### config.mk
export PLATFORM = ihp-sg13g2
export DESIGN_NAME = alu_pipe_hs
export DESIGN_NICKNAME = d
export VERILOG_FILES = /design/src/rtl/alu_pkg.sv /design/src/rtl/alu_pipe_stage.sv /design/src/rtl/alu_pipe_hs.sv
export SDC_FILE = /design/constraint.sdc
export NUM_CORES = 1
export LEC_CHECK = 0
export ABC_AREA = 1
export ABC_CLOCK_PERIOD_IN_PS = 4350
export BUFFER_PORTS_ARGS = -buffer_cell sg13g2_buf_2
export CORE_MARGIN = 25
export CORE_UTILIZATION = 35
export CTS_BUF_LIST = sg13g2_buf_4 sg13g2_buf_8
export DETAILED_ROUTE_END_ITERATION = 12
export MAX_ROUTING_LAYER = Metal4
export REMOVE_ABC_BUFFERS = 1
export SYNTH_ARGS = -nofsm -noshare
export SYNTH_HDL_FRONTEND = slang
export SYNTH_SLANG_ARGS = --single-unit
### constraint.sdc
create_clock -name clock -period 4.35 [get_ports clock]
set_clock_uncertainty 0.05 [all_clocks]
set_input_delay 0.2175 -clock clock [delete_from_list [all_inputs] [get_ports clock]]
set_output_delay 0.2175 -clock clock [all_outputs]
set_load 0.05 [all_outputs]
### src/rtl/alu_pkg.sv
// Shared types for the add/subtract pipeline: op encodings and status flags.
package alu_pkg;

  localparam logic [1:0] ENC_ADD  = 2'b00;
  localparam logic [1:0] ENC_SUB  = 2'b01;
  localparam logic [1:0] ENC_ADDC = 2'b10;
  localparam logic [1:0] ENC_SUBB = 2'b11;

  typedef enum logic [1:0] {
    OP_ADD  = ENC_ADD,
    OP_SUB  = ENC_SUB,
    OP_ADDC = ENC_ADDC,
    OP_SUBB = ENC_SUBB
  } op_e;

  typedef struct packed {
    logic carry;
    logic zero;
    logic neg;
    logic ovf;
  } flags_t;

  function automatic logic is_sub(input op_e op);
    return (op == OP_SUB) || (op == OP_SUBB);
  endfunction

  function automatic logic is_chain(input op_e op);
    return (op == OP_ADDC) || (op == OP_SUBB);
  endfunction

endpackage

### src/rtl/alu_pipe_stage.sv
// Generic valid/ready register slice; accepts new data when empty or
// when its current contents leave in the same cycle.
module alu_pipe_stage #(
  parameter int W = 8
) (
  input  logic         clock,
  input  logic         reset,
  input  logic         in_valid,
  output logic         in_ready,
  input  logic [W-1:0] in_data,
  output logic         out_valid,
  input  logic         out_ready,
  output logic [W-1:0] out_data
);

  assign in_ready = !out_valid || out_ready;

  always_ff @(posedge clock) begin
    if (reset) begin
      out_valid <= 1'b0;
      out_data  <= '0;
    end else if (in_valid && in_ready) begin
      out_valid <= 1'b1;
      out_data  <= in_data;
    end else if (out_ready) begin
      out_valid <= 1'b0;
    end
  end

endmodule

### src/rtl/alu_pipe_hs.sv
// Two-stage add/sub unit with valid/ready handshake and a carry chain register.
// Optional ALU_SAT_EN: unsigned saturation of the result on carry/borrow.
module alu_pipe_hs
  import alu_pkg::*;
#(
  parameter int WIDTH = 8
) (
  input  logic             clock,
  input  logic             reset,
  input  logic             in_valid,
  output logic             in_ready,
  input  op_e              in_op,
  input  logic [WIDTH-1:0] in_a,
  input  logic [WIDTH-1:0] in_b,
  output logic             out_valid,
  input  logic             out_ready,
  output logic [WIDTH-1:0] out_result,
  output flags_t           out_flags
);

  localparam int S1W = 2 + 2*WIDTH;
  localparam int S2W = WIDTH + 4;

  logic           s1_valid, s2_in_ready, s2_load, carry_q;
  logic [S1W-1:0] s1_data;
  logic [S2W-1:0] s2_data;

  alu_pipe_stage #(.W(S1W)) u_s1 (
    .clock     (clock),
    .reset     (reset),
    .in_valid  (in_valid),
    .in_ready  (in_ready),
    .in_data   ({in_op, in_a, in_b}),
    .out_valid (s1_valid),
    .out_ready (s2_in_ready),
    .out_data  (s1_data)
  );

  op_e              op;
  logic [WIDTH-1:0] a, b, r_raw, r;
  logic [WIDTH:0]   cin_w, wide;
  logic             sub, c, ovf;
  flags_t           flags;

  assign op    = op_e'(s1_data[S1W-1 -: 2]);
  assign a     = s1_data[2*WIDTH-1:WIDTH];
  assign b     = s1_data[WIDTH-1:0];
  assign sub   = is_sub(op);
  assign cin_w = {{WIDTH{1'b0}}, is_chain(op) & carry_q};

  // One extra bit captures carry out on add and borrow on subtract.
  assign wide  = sub ? ({1'b0, a} - {1'b0, b} - cin_w)
                     : ({1'b0, a} + {1'b0, b} + cin_w);
  assign c     = wide[WIDTH];
  assign r_raw = wide[WIDTH-1:0];
  assign ovf   = sub ? ((a[WIDTH-1] ^ b[WIDTH-1]) & (r_raw[WIDTH-1] ^ a[WIDTH-1]))
                     : (~(a[WIDTH-1] ^ b[WIDTH-1]) & (r_raw[WIDTH-1] ^ a[WIDTH-1]));

`ifdef ALU_SAT_EN
  assign r = c ? (sub ? '0 : '1) : r_raw;
`else
  assign r = r_raw;
`endif

  assign flags = '{carry: c, zero: (r == '0), neg: r[WIDTH-1], ovf: ovf};

  assign s2_load = s1_valid && s2_in_ready;

  alu_pipe_stage #(.W(S2W)) u_s2 (
    .clock     (clock),
    .reset     (reset),
    .in_valid  (s1_valid),
    .in_ready  (s2_in_ready),
    .in_data   ({r, flags}),
    .out_valid (out_valid),
    .out_ready (out_ready),
    .out_data  (s2_data)
  );

  assign out_result = s2_data[S2W-1:4];
  assign out_flags  = flags_t'(s2_data[3:0]);

  // Carry is captured as ops enter S2, so chained ops always see their predecessor.
  always_ff @(posedge clock) begin
    if (reset)        carry_q <= 1'b0;
    else if (s2_load) carry_q <= c;
  end

endmodule

==> results.cfg, run 1 <==
[drt]
first_iter_violations = 129
vias = 1744
viasPerCell = 5.27
drc = 0
ant_nets = 0
drtPass1Iterations = 4
routedWlPerCell_um = 19.9
wl_mm = 6.59

[logic_synthesis]
ys_warn_count = 1
synth_ff_type = dfrbpq_1
ys_seq_elements = 31
synth_top_area_share_pct = 44.5
ys_top_cells_by_area = dfrbpq_1 44%, a21oi_1 12%, o21ai_1 9.0%
ys_top_cells_by_count = 46 x a21oi_1, 37 x inv_1, 34 x o21ai_1, 33 x nand2_1, 31 x dfrbpq_1
yosysTopAreaCell = dfrbpq_1
syn_avg_cell_area_um2 = 13.4
syn_area_um2 = 3410
ys_seq_area_share_pct = 44.5
ys_types = 19
yosysMostFrequentCell = a21oi_1
syn-instance-count = 255

[pwr]
power.switching_uw = 158
power.share.sequential_pct = 61.2
clockPowerShare_pct = 21.7
share_comb_of_total_power_pct = 17.1
irDropWorstVdd_mv = 1.13
p_leak_uw = 0.332
power.density_nw_per_um2 = 167
p_int_uw = 524
p_sw_share_pct = 23.2

[cts]
clk_pin_slew_worst_paths_ns = 0.04
cts_tree = done
cts_hold_buf = 0
cts_sinks = 31
htreeDepth = 3
cts.path.max_buffers = 2
cts_buffers = 9
cts-root-buf = buf_4
cts_setup_buffers = 0
clk-insertion-delay-late_ns = 0.23
cts_resized = 0

[floorplan]
core_um2 = 9250
rows = 25
nWellTaps = 0
dieArea_um2 = 22100
fp.dieH_um = 149
fp.dieW_um = 149
ios = 36
start_util_pct = 36.9

[critical_path]
path_max_fanout = 5
worstSetupPathType = reg -> reg
path_cells = a21oi_1 > o21ai_1 > nor2_1 > a21oi_2 > nor2_1 > o21ai_1 > nand2_2 > nand2_2 > nand2_2 > nand2_1 > xor2_1 > nand2_1 > nand2_1 > nand2_1 > nand3_1 > a21oi_1
crit_family = simple AND/OR/NAND/NOR gates
setup.worst_path.end_class = flip-flop
crit_slowest_cell = dfrbpq_1
required_ns = 4.40
r2r_setup_slack_ns = 2.65
critical_path_arrival_ns = 1.75
critPathMaxStageDelay_ns = 0.22
critical_path_buf_inv_count = 0
start_kind = flip-flop
crit_top_cell = nand2_1

[timing]
setup_violations = 0
final_hold_viol_count = 0
maxSlewViolCount = 0
rsz0062_at_grt = no
maxSlewHeadroom_pct = 91.3
final.setup.tns_ns = 0
min_period_ns = 1.70
fin_crit_sh_pct = 39.0
fanout_violations = 0
fmax_ghz = 0.590
tightest_slew_ns = 0.218

[run_status]
status = finished clean

[global_routing]
antenna_found_initial = 0
overflow = 0
track_usage_pct = 6.09
grt_pass1_vias = 1796
grt_pass1_wl_mm = 10.6
grt_max_degree = 9

[layout]
drive_gt1_share_pct = 17.8
synthToLayoutAreaGrowth_pct = 19.9
nFillCells = 613
fin_area_um2 = 4090
nets = 354
antenna_cells = 0

[hold_path]
hp-class = in -> reg

[place]
portBuffers = 35
hpwl_mm = 5.36
placed_area_um2 = 3960
gp_congestion = 0.594

[flow_run]
cap_violations = 0
## power groups by stage
stage | sequential (uW) | clock, uW | combinational (uW)
6_report | 417 | 148 | 117
5_1_grt | 420 | 168 | 133
4_1_cts | 418 | 154 | 118
3_5_place_dp | 422 | 0 | 117
3_3_place_gp | 421 | 0 | 116
2_1_floorplan | 432 | 0 | 73.2
## area by class of cell
cell class                      count  area, um2  area share [%]
Clock inverter                      1       5.44           0.133
Clock buffer                        9        131            3.19
Sequential cell                    31       1520            37.1
Multi-Input combinational cell    176       1610            39.5
Inverter                           37        201            4.92
Timing Repair Buffer               46        397            9.71
Tie cell                           31        225            5.50
## worst paths after layout
kind | cells past startpoint | startpoint | endpoint
worst min register to register | 2 | u_s2.out_data[0] | u_s2.out_data[0]
worst min-delay path | 2 | reset | u_s2.out_data[2]
worst max-delay path | 16 | u_s2.out_data[3] | u_s2.out_data[0]
worst max register to register | 16 | u_s2.out_data[3] | u_s2.out_data[0]
## stage by stage
stage               setup slack [ns]  hold WS [ns]  total power (uW)  util (%)  instances
global placement                2.71         0.245               537      42.8        321
global route                    2.47        0.0909               720      44.2        331
finish                          2.65         0.112               682      44.2        331
CTS                             2.67        0.0959               689      44.2        331
detailed placement              2.69         0.261               539      42.8        321
floorplan                       2.59         0.220               505         -        275
## registers in the layout, summed over array words and instances, names as in the netlist
register        flops
u_s1.out_data      18
u_s2.out_data      11
u_s1.out_valid      1
u_s2.out_valid      1
## worst reg2reg max path, stage delays in order (launching register included)
cell and delay (ns):
dfrbpq_1 0.22, a21oi_1 0.10, o21ai_1 0.16, nor2_1 0.09
a21oi_2 0.09, nor2_1 0.06, o21ai_1 0.15, nand2_2 0.10
nand2_2 0.05, nand2_2 0.05, nand2_1 0.04, xor2_1 0.11
nand2_1 0.07, nand2_1 0.07, nand2_1 0.06, nand3_1 0.04
a21oi_1 0.06
## cell usage in the layout, fill, tap and decap left out, types with 4 or more instances in the layout
master    count
buf_1        11
nand2_1      33
xor2_1        4
nand3_1      20
tiehi        31
buf_2        35
a21oi_1      46
xnor2_1       6
buf_4         9
nor2_1        8
o21ai_1      34
dfrbpq_1     31
nand2_2      13
inv_1        38
## cell families (layout without fill, tap and decap cells)
kind of cell	Yosys count	count (layout)	synth area share, %
flip-flops	31	31	44.5
AND/OR/NAND/NOR	82	82	20.4
AO/OA/AOI/OAI	84	84	22.6
XOR/XNOR	10	10	4.25
other	1	31	0.213
buffers and inverters	47	93	8.02
## routing by layer
metal | routed length, um | global-route usage [%]
Metal2 | 3740 | 11.3
Metal3 | 2730 | 6.79
Metal4 | 120 | 0
Metal5 | 0 | -
No activity file was read; power rests on OpenSTA's default activity.
==> run 2, diff against run 1 <==
ABC_AREA = 0   (was 1)
ABC_CLOCK_PERIOD_IN_PS = 1390   (was 4350)
clock period = 1.39 ns   (was 4.35 ns; I/O delays follow)
==> run 2 against run 1 <==
Effect of this change: the run now ends with negative setup slack unresolved; clock power grew to 3.2 times the previous value; total power grew to 3.3 times the previous value; critical path type unchanged; via count is 51% higher; critical endpoint is now u_s2.out_data[2]; critical path depth is 6 lower; die area is 16% higher; first-iteration DRC count is 42% higher.
==> results.cfg, run 2 <==
[layout]
drive_gt1_share_pct = 17.6
largest_register_ffs = 18
synthToLayoutAreaGrowth_pct = 38.6
antenna_cells = 0
final_cell_mix = 68 x nand2_1, 66 x buf_1, 49 x buf_2
largestRegisters = u_s1.out_data: 18 flops, u_s2.out_data: 11 flops
fin_area_um2 = 5870
final_common_cell = nand2_1
largest-register = u_s1.out_data
nFillCells = 741
nets = 516

[logic_synthesis]
syn_avg_cell_area_um2 = 12.7
ys_seq_area_share_pct = 35.9
synth_top_area_share_pct = 35.9
ys_seq_elements = 31
synth_mux_area_share_pct = 0
yosysMostFrequentCell = nand2_1
ys_types = 29
yosys.area_share.simple_pct = 32.1
ys_top_cells_by_count = 69 x nand2_1, 37 x a21oi_1, 32 x nor2_1, 31 x dfrbpq_1, 23 x inv_1
synth_ff_type = dfrbpq_1
synth_xor_area_share_pct = 5.14
syn_area_um2 = 4230
syn-instance-count = 332
yosysTopAreaCell = dfrbpq_1
ys_warn_count = 1
ys_top_cells_by_area = dfrbpq_1 36%, nand2_1 12%, a21oi_1 7.9%
synth_comb_area_leader = simple AND/OR/NAND/NOR gates
synth-compound-area-share_pct = 20.1

[drt]
wl_mm = 9.52
drtPass1Iterations = 4
viasPerCell = 5.35
routedWlPerCell_um = 19.3
wl_metal2_mm = 4.91
vias = 2639
ant_nets = 0
top_layer_used = Metal4
first_iter_violations = 183
route.metal4.wl_um = 461
route.metal3.wl_mm = 4.15
drc = 0

[pwr]
clockPowerShare_pct = 20.8
power.share.sequential_pct = 57.7
power.density_nw_per_um2 = 382
power.switching_uw = 519
irDropWorstVdd_mv = 3.74
share_comb_of_total_power_pct = 21.5
p_sw_share_pct = 23.1
p_leak_uw = 0.380
p_int_uw = 1720
p_total_uw = 2240

[global_routing]
track_usage_pct = 7.05
grt_max_degree = 9
antenna_found_initial = 0
grt_pass1_vias = 2645
grt_pass1_wl_mm = 15.2
overflow = 0

[floorplan]
ios = 36
core_um2 = 11600
fp.dieW_um = 160
fp.dieH_um = 160
start_util_pct = 36.5
nWellTaps = 0
rows = 28
dieArea_um2 = 25600

[place]
placed_area_um2 = 5150
gp_congestion = 0.606
portBuffers = 35
hpwl_mm = 7.30
dpl_worst_slack_ns = -0.295

[timing]
whs_ns = 0.0447
timing.final.ws_setup_ns = -0.177
maxSlewHeadroom_pct = 91.4
min_period_ns = 1.57
fin_crit_sh_pct = 113
tightest_slew_ns = 0.216
final_hold_viol_count = 0
maxSlewViolCount = 0
fanout_violations = 0
rsz0062_at_grt = yes
setup_violations = 7
fmax_ghz = 0.638

[cts]
clk-insertion-delay-late_ns = 0.23
cts-root-buf = buf_4
cts_buffers = 9
cts.path.max_buffers = 2
clk_pin_slew_worst_paths_ns = 0.04
cts_sinks = 31
cts_tree = done
htreeDepth = 3

[critical_path]
setup.worst_path.end_class = flip-flop
critical_path_buf_inv_count = 2
crit_slowest_cell = dfrbpq_1
required_ns = 1.43
path_max_fanout = 4
start_kind = flip-flop
crit_family = simple AND/OR/NAND/NOR gates
path_cells = buf_2 > buf_2 > and3_1 > a21o_1 > nor2_2 > a221oi_1 > nand3b_1 > xnor2_1 > nand3b_1 > o21ai_1
critical_path_arrival_ns = 1.61
worstSetupPathType = reg -> reg
critPathMaxStageDelay_ns = 0.18

[run_status]
status = finished, violations left
violations = negative setup slack

[flow_run]
cap_violations = 0

[hold_path]
hp-class = in -> reg
## run 2: changes by cell type in the layout (fill, tap and decap cells not counted), sizes merged, moves of 12 or more
cell,previous run,this run
a221oi,0,13
buf,55,127
dlygate4sd3,0,20
inv,38,24
nand2,46,69
nand3,20,6
nor2,9,32
nor3,1,13
o21ai,34,20
## run 2: kinds of logic after synthesis
kind of cell / Yosys count
buf+inv: 40
simple gates: 163
xor+xnor: 15
flops: 31
compound gates: 82
other cells: 1
## run 2: worst paths after layout
check                         start                to  slack, ns  cells past startpoint
setup / recovery  u_s1.out_data[10]  u_s2.out_data[2]      -0.18                     10
hold reg to reg    u_s2.out_data[7]  u_s2.out_data[7]       0.25                      2
hold / removal            out_ready    u_s2.out_valid       0.04                      3
setup reg to reg  u_s1.out_data[10]  u_s2.out_data[2]      -0.18                     10
## run 2: power by group through the flow
stage	registers (uW)	clock network, uW	logic [uW]
global route	1300	520	538
CTS	1290	493	462
floorplan	1340	0	211
finish	1290	467	482
global placement	1300	0	409
detailed placement	1300	0	415
## run 2: layout make-up
class                           instances  area, um2  share of cell area [%]
Timing Repair Buffer                  138       1320                    22.5
Sequential cell                        31       1530                    26.0
Inverter                               23        125                    2.13
Clock inverter                          1       5.44                  0.0928
Clock buffer                            9        131                    2.23
Tie cell                               31        225                    3.83
Multi-Input combinational cell        260       2530                    43.2
## run 2: repair_timing
item | 4_1_cts | 5_1_grt
endpoints found under the hold margin | 19 | 0
setup buffers | 7 | 8
hold buffers | 20 | 0
endpoints found under the setup margin | 9 | 9
gates resized for setup | 14 | 17
pin swaps | 23 | 26
## run 2: layer usage
layer	track usage, %	vias to the layer above
Metal1	-	1442
Metal2	12.9	1136
Metal3	7.94	61
Metal4	0.0349	0
Metal5	-	-
## run 2: tightest hold or removal path, delay by kind of cell
family / cells / cell delay, ns
AO/OA/AOI/OAI: 1 / 0.07
buffers and inverters: 1 / 0.05
AND/OR/NAND/NOR: 1 / 0.09
## run 2: through the flow
step	setup TNS, ns	cells	utilization, %
after CTS	-1.09	487	49.5
after global routing	-2.01	493	50.7
after detailed placement	-1.79	450	44.5
after floorplan	-1.09	345	-
final	-1.03	493	50.7
after global placement	-1.42	450	44.5
==> run 3, diff against run 2 <==
CORE_MARGIN = default   (was 25)
==> run 3 against run 2 <==
Effect of this change: the flow still finishes with violations (negative setup slack); core utilization is 1.2 points higher; sequential share of layout area is 0.61 points lower; wire length is 1.2% lower; largest cell class unchanged; critical path depth is 1 higher; clock-buffer cell count stayed put; design area is 2.4% higher; global-route usage is 1.6 points higher; combinational power is 4% higher; flip-flop and latch count stayed put; register-to-register slack worse by 0.05 ns; sequential power hardly changed.
==> results.cfg, run 3 (synthesis gave the netlist of run 2 again) <==
[layout]
final_common_cell = buf_1
drive_gt1_share_pct = 18.7
antenna_cells = 0
final_cell_mix = 80 x buf_1, 67 x nand2_1, 50 x buf_2
largest-register = u_s1.out_data
largest_register_ffs = 18
nets = 531
fin_area_um2 = 6010
synthToLayoutAreaGrowth_pct = 42.0
largestRegisters = u_s1.out_data: 18 flops, u_s2.out_data: 11 flops

[floorplan]
fp.dieW_um = 145
fp.dieH_um = 145
start_util_pct = 36.5
ios = 36
dieArea_um2 = 21000
core_um2 = 11600
nWellTaps = 0
rows = 28

[global_routing]
metal3_usage_pct = 9.34
grt_max_degree = 9
grt_use_metal4_pct = 0.393
grt_pass1_wl_mm = 15.1
grt_pass1_vias = 2663
antenna_found_initial = 0
grt.metal2_usage_pct = 15.9
busiest_layer = Metal2
overflow = 0
track_usage_pct = 8.62

[drt]
wl_mm = 9.41
drtPass1Iterations = 4
first_iter_violations = 152
drc = 0
wl_metal2_mm = 5.02
ant_nets = 0
route.metal4.wl_um = 554
routedWlPerCell_um = 18.5
route.metal3.wl_mm = 3.83
viasPerCell = 5.24
vias = 2662

[cts]
cts_tree = done
htreeDepth = 3
cts_buffers = 9
clk_pin_slew_worst_paths_ns = 0.04
cts_sinks = 31
cts.path.max_buffers = 2
clk-insertion-delay-late_ns = 0.22
cts-root-buf = buf_4

[timing]
fanout_violations = 0
timing.final.ws_setup_ns = -0.229
maxSlewHeadroom_pct = 88.1
maxSlewViolCount = 0
rsz0062_at_grt = yes
fin_crit_sh_pct = 117
final_hold_viol_count = 0
min_period_ns = 1.62
setup_violations = 8
tightest_slew_ns = 0.298
whs_ns = 0.0493
fmax_ghz = 0.617

[critical_path]
critical_path_arrival_ns = 1.67
start_kind = flip-flop
path_max_fanout = 5
worstSetupPathType = reg -> reg
r2r_start = u_s1.out_data[17]
setup.worst_path.end_class = flip-flop
r2r_setup_slack_ns = -0.23
required_ns = 1.44
setup.worst_path.start = u_s1.out_data[17]
reg2regPathDepth = 11

[hold_path]
min_delay_path_depth = 3
holdCritStartpoint = out_ready
hp-class = in -> reg

[place]
placed_area_um2 = 5230
portBuffers = 35
hpwl_mm = 7.19
gp_congestion = 0.568

[pwr]
p_leak_uw = 0.374
irDropWorstVdd_mv = 5.49
power.density_nw_per_um2 = 374

[run_status]
violations = negative setup slack
status = finished, violations left

[flow_run]
cap_violations = 0
-- run 3: final cells by class --
type	instances	area [um2]
Fill cell	712	5570
Multi-Input combinational cell	260	2570
Sequential cell	31	1530
Timing Repair Buffer	153	1420
Tie cell	31	225
Clock buffer	9	131
Inverter	23	125
Clock inverter	1	5.44
-- run 3: metrics by stage --
| step | instances | power [uW] | util [%] | setup slack, ns | setup TNS (ns) |
|---|---|---|---|---|---|
| 3_5_place_dp | 463 | 1720 | 45.1 | -0.278 | -1.69 |
| 5_1_grt | 508 | 2370 | 51.9 | -0.352 | -2.16 |
| 4_1_cts | 500 | 2250 | 50.7 | -0.179 | -0.922 |
| 3_3_place_gp | 463 | 1720 | 45.1 | -0.259 | -1.44 |
| 6_report | 508 | 2250 | 51.9 | -0.229 | -1.19 |
| 2_1_floorplan | 345 | 1550 | - | -0.220 | -1.09 |
-- run 3: layer usage --
layer,part of all wire [%],up-vias
Metal1,-,1481
Metal2,53,1119
Metal4,5.9,0
Metal3,41,62
Metal5,0,-
-- run 3: worst paths after layout --
check	end
setup / recovery	u_s2.out_data[2]
hold reg to reg	u_s2.out_data[2]
setup reg to reg	u_s2.out_data[2]
hold / removal	u_s2.out_valid
-- run 3: worst max-delay path: stages (launching register included) --
cell and delay [ns]:
dfrbpq_2 0.20, buf_2 0.09, a21oi_2 0.07, a221oi_1 0.07, o21ai_1 0.20, buf_1 0.11
nand2_1 0.05, a221oi_1 0.16, nand3b_1 0.14, xnor2_1 0.14, nand3b_1 0.12, o21ai_1 0.08
-- run 3: report_power, final --
group,internal [uW],switching (uW)
combinational,230,270
sequential,1270,28.8
clock,238,215
-- run 3: timing repair --
item                                    in CTS  in global routing
gates resized for setup                     23                 21
pin swaps                                   33                 43
setup buffers                                9                 10
hold buffers                                20                  0
gates cloned                                 0                  0
hold endpoints to repair                    19                  0
endpoints found under the setup margin       9                  9
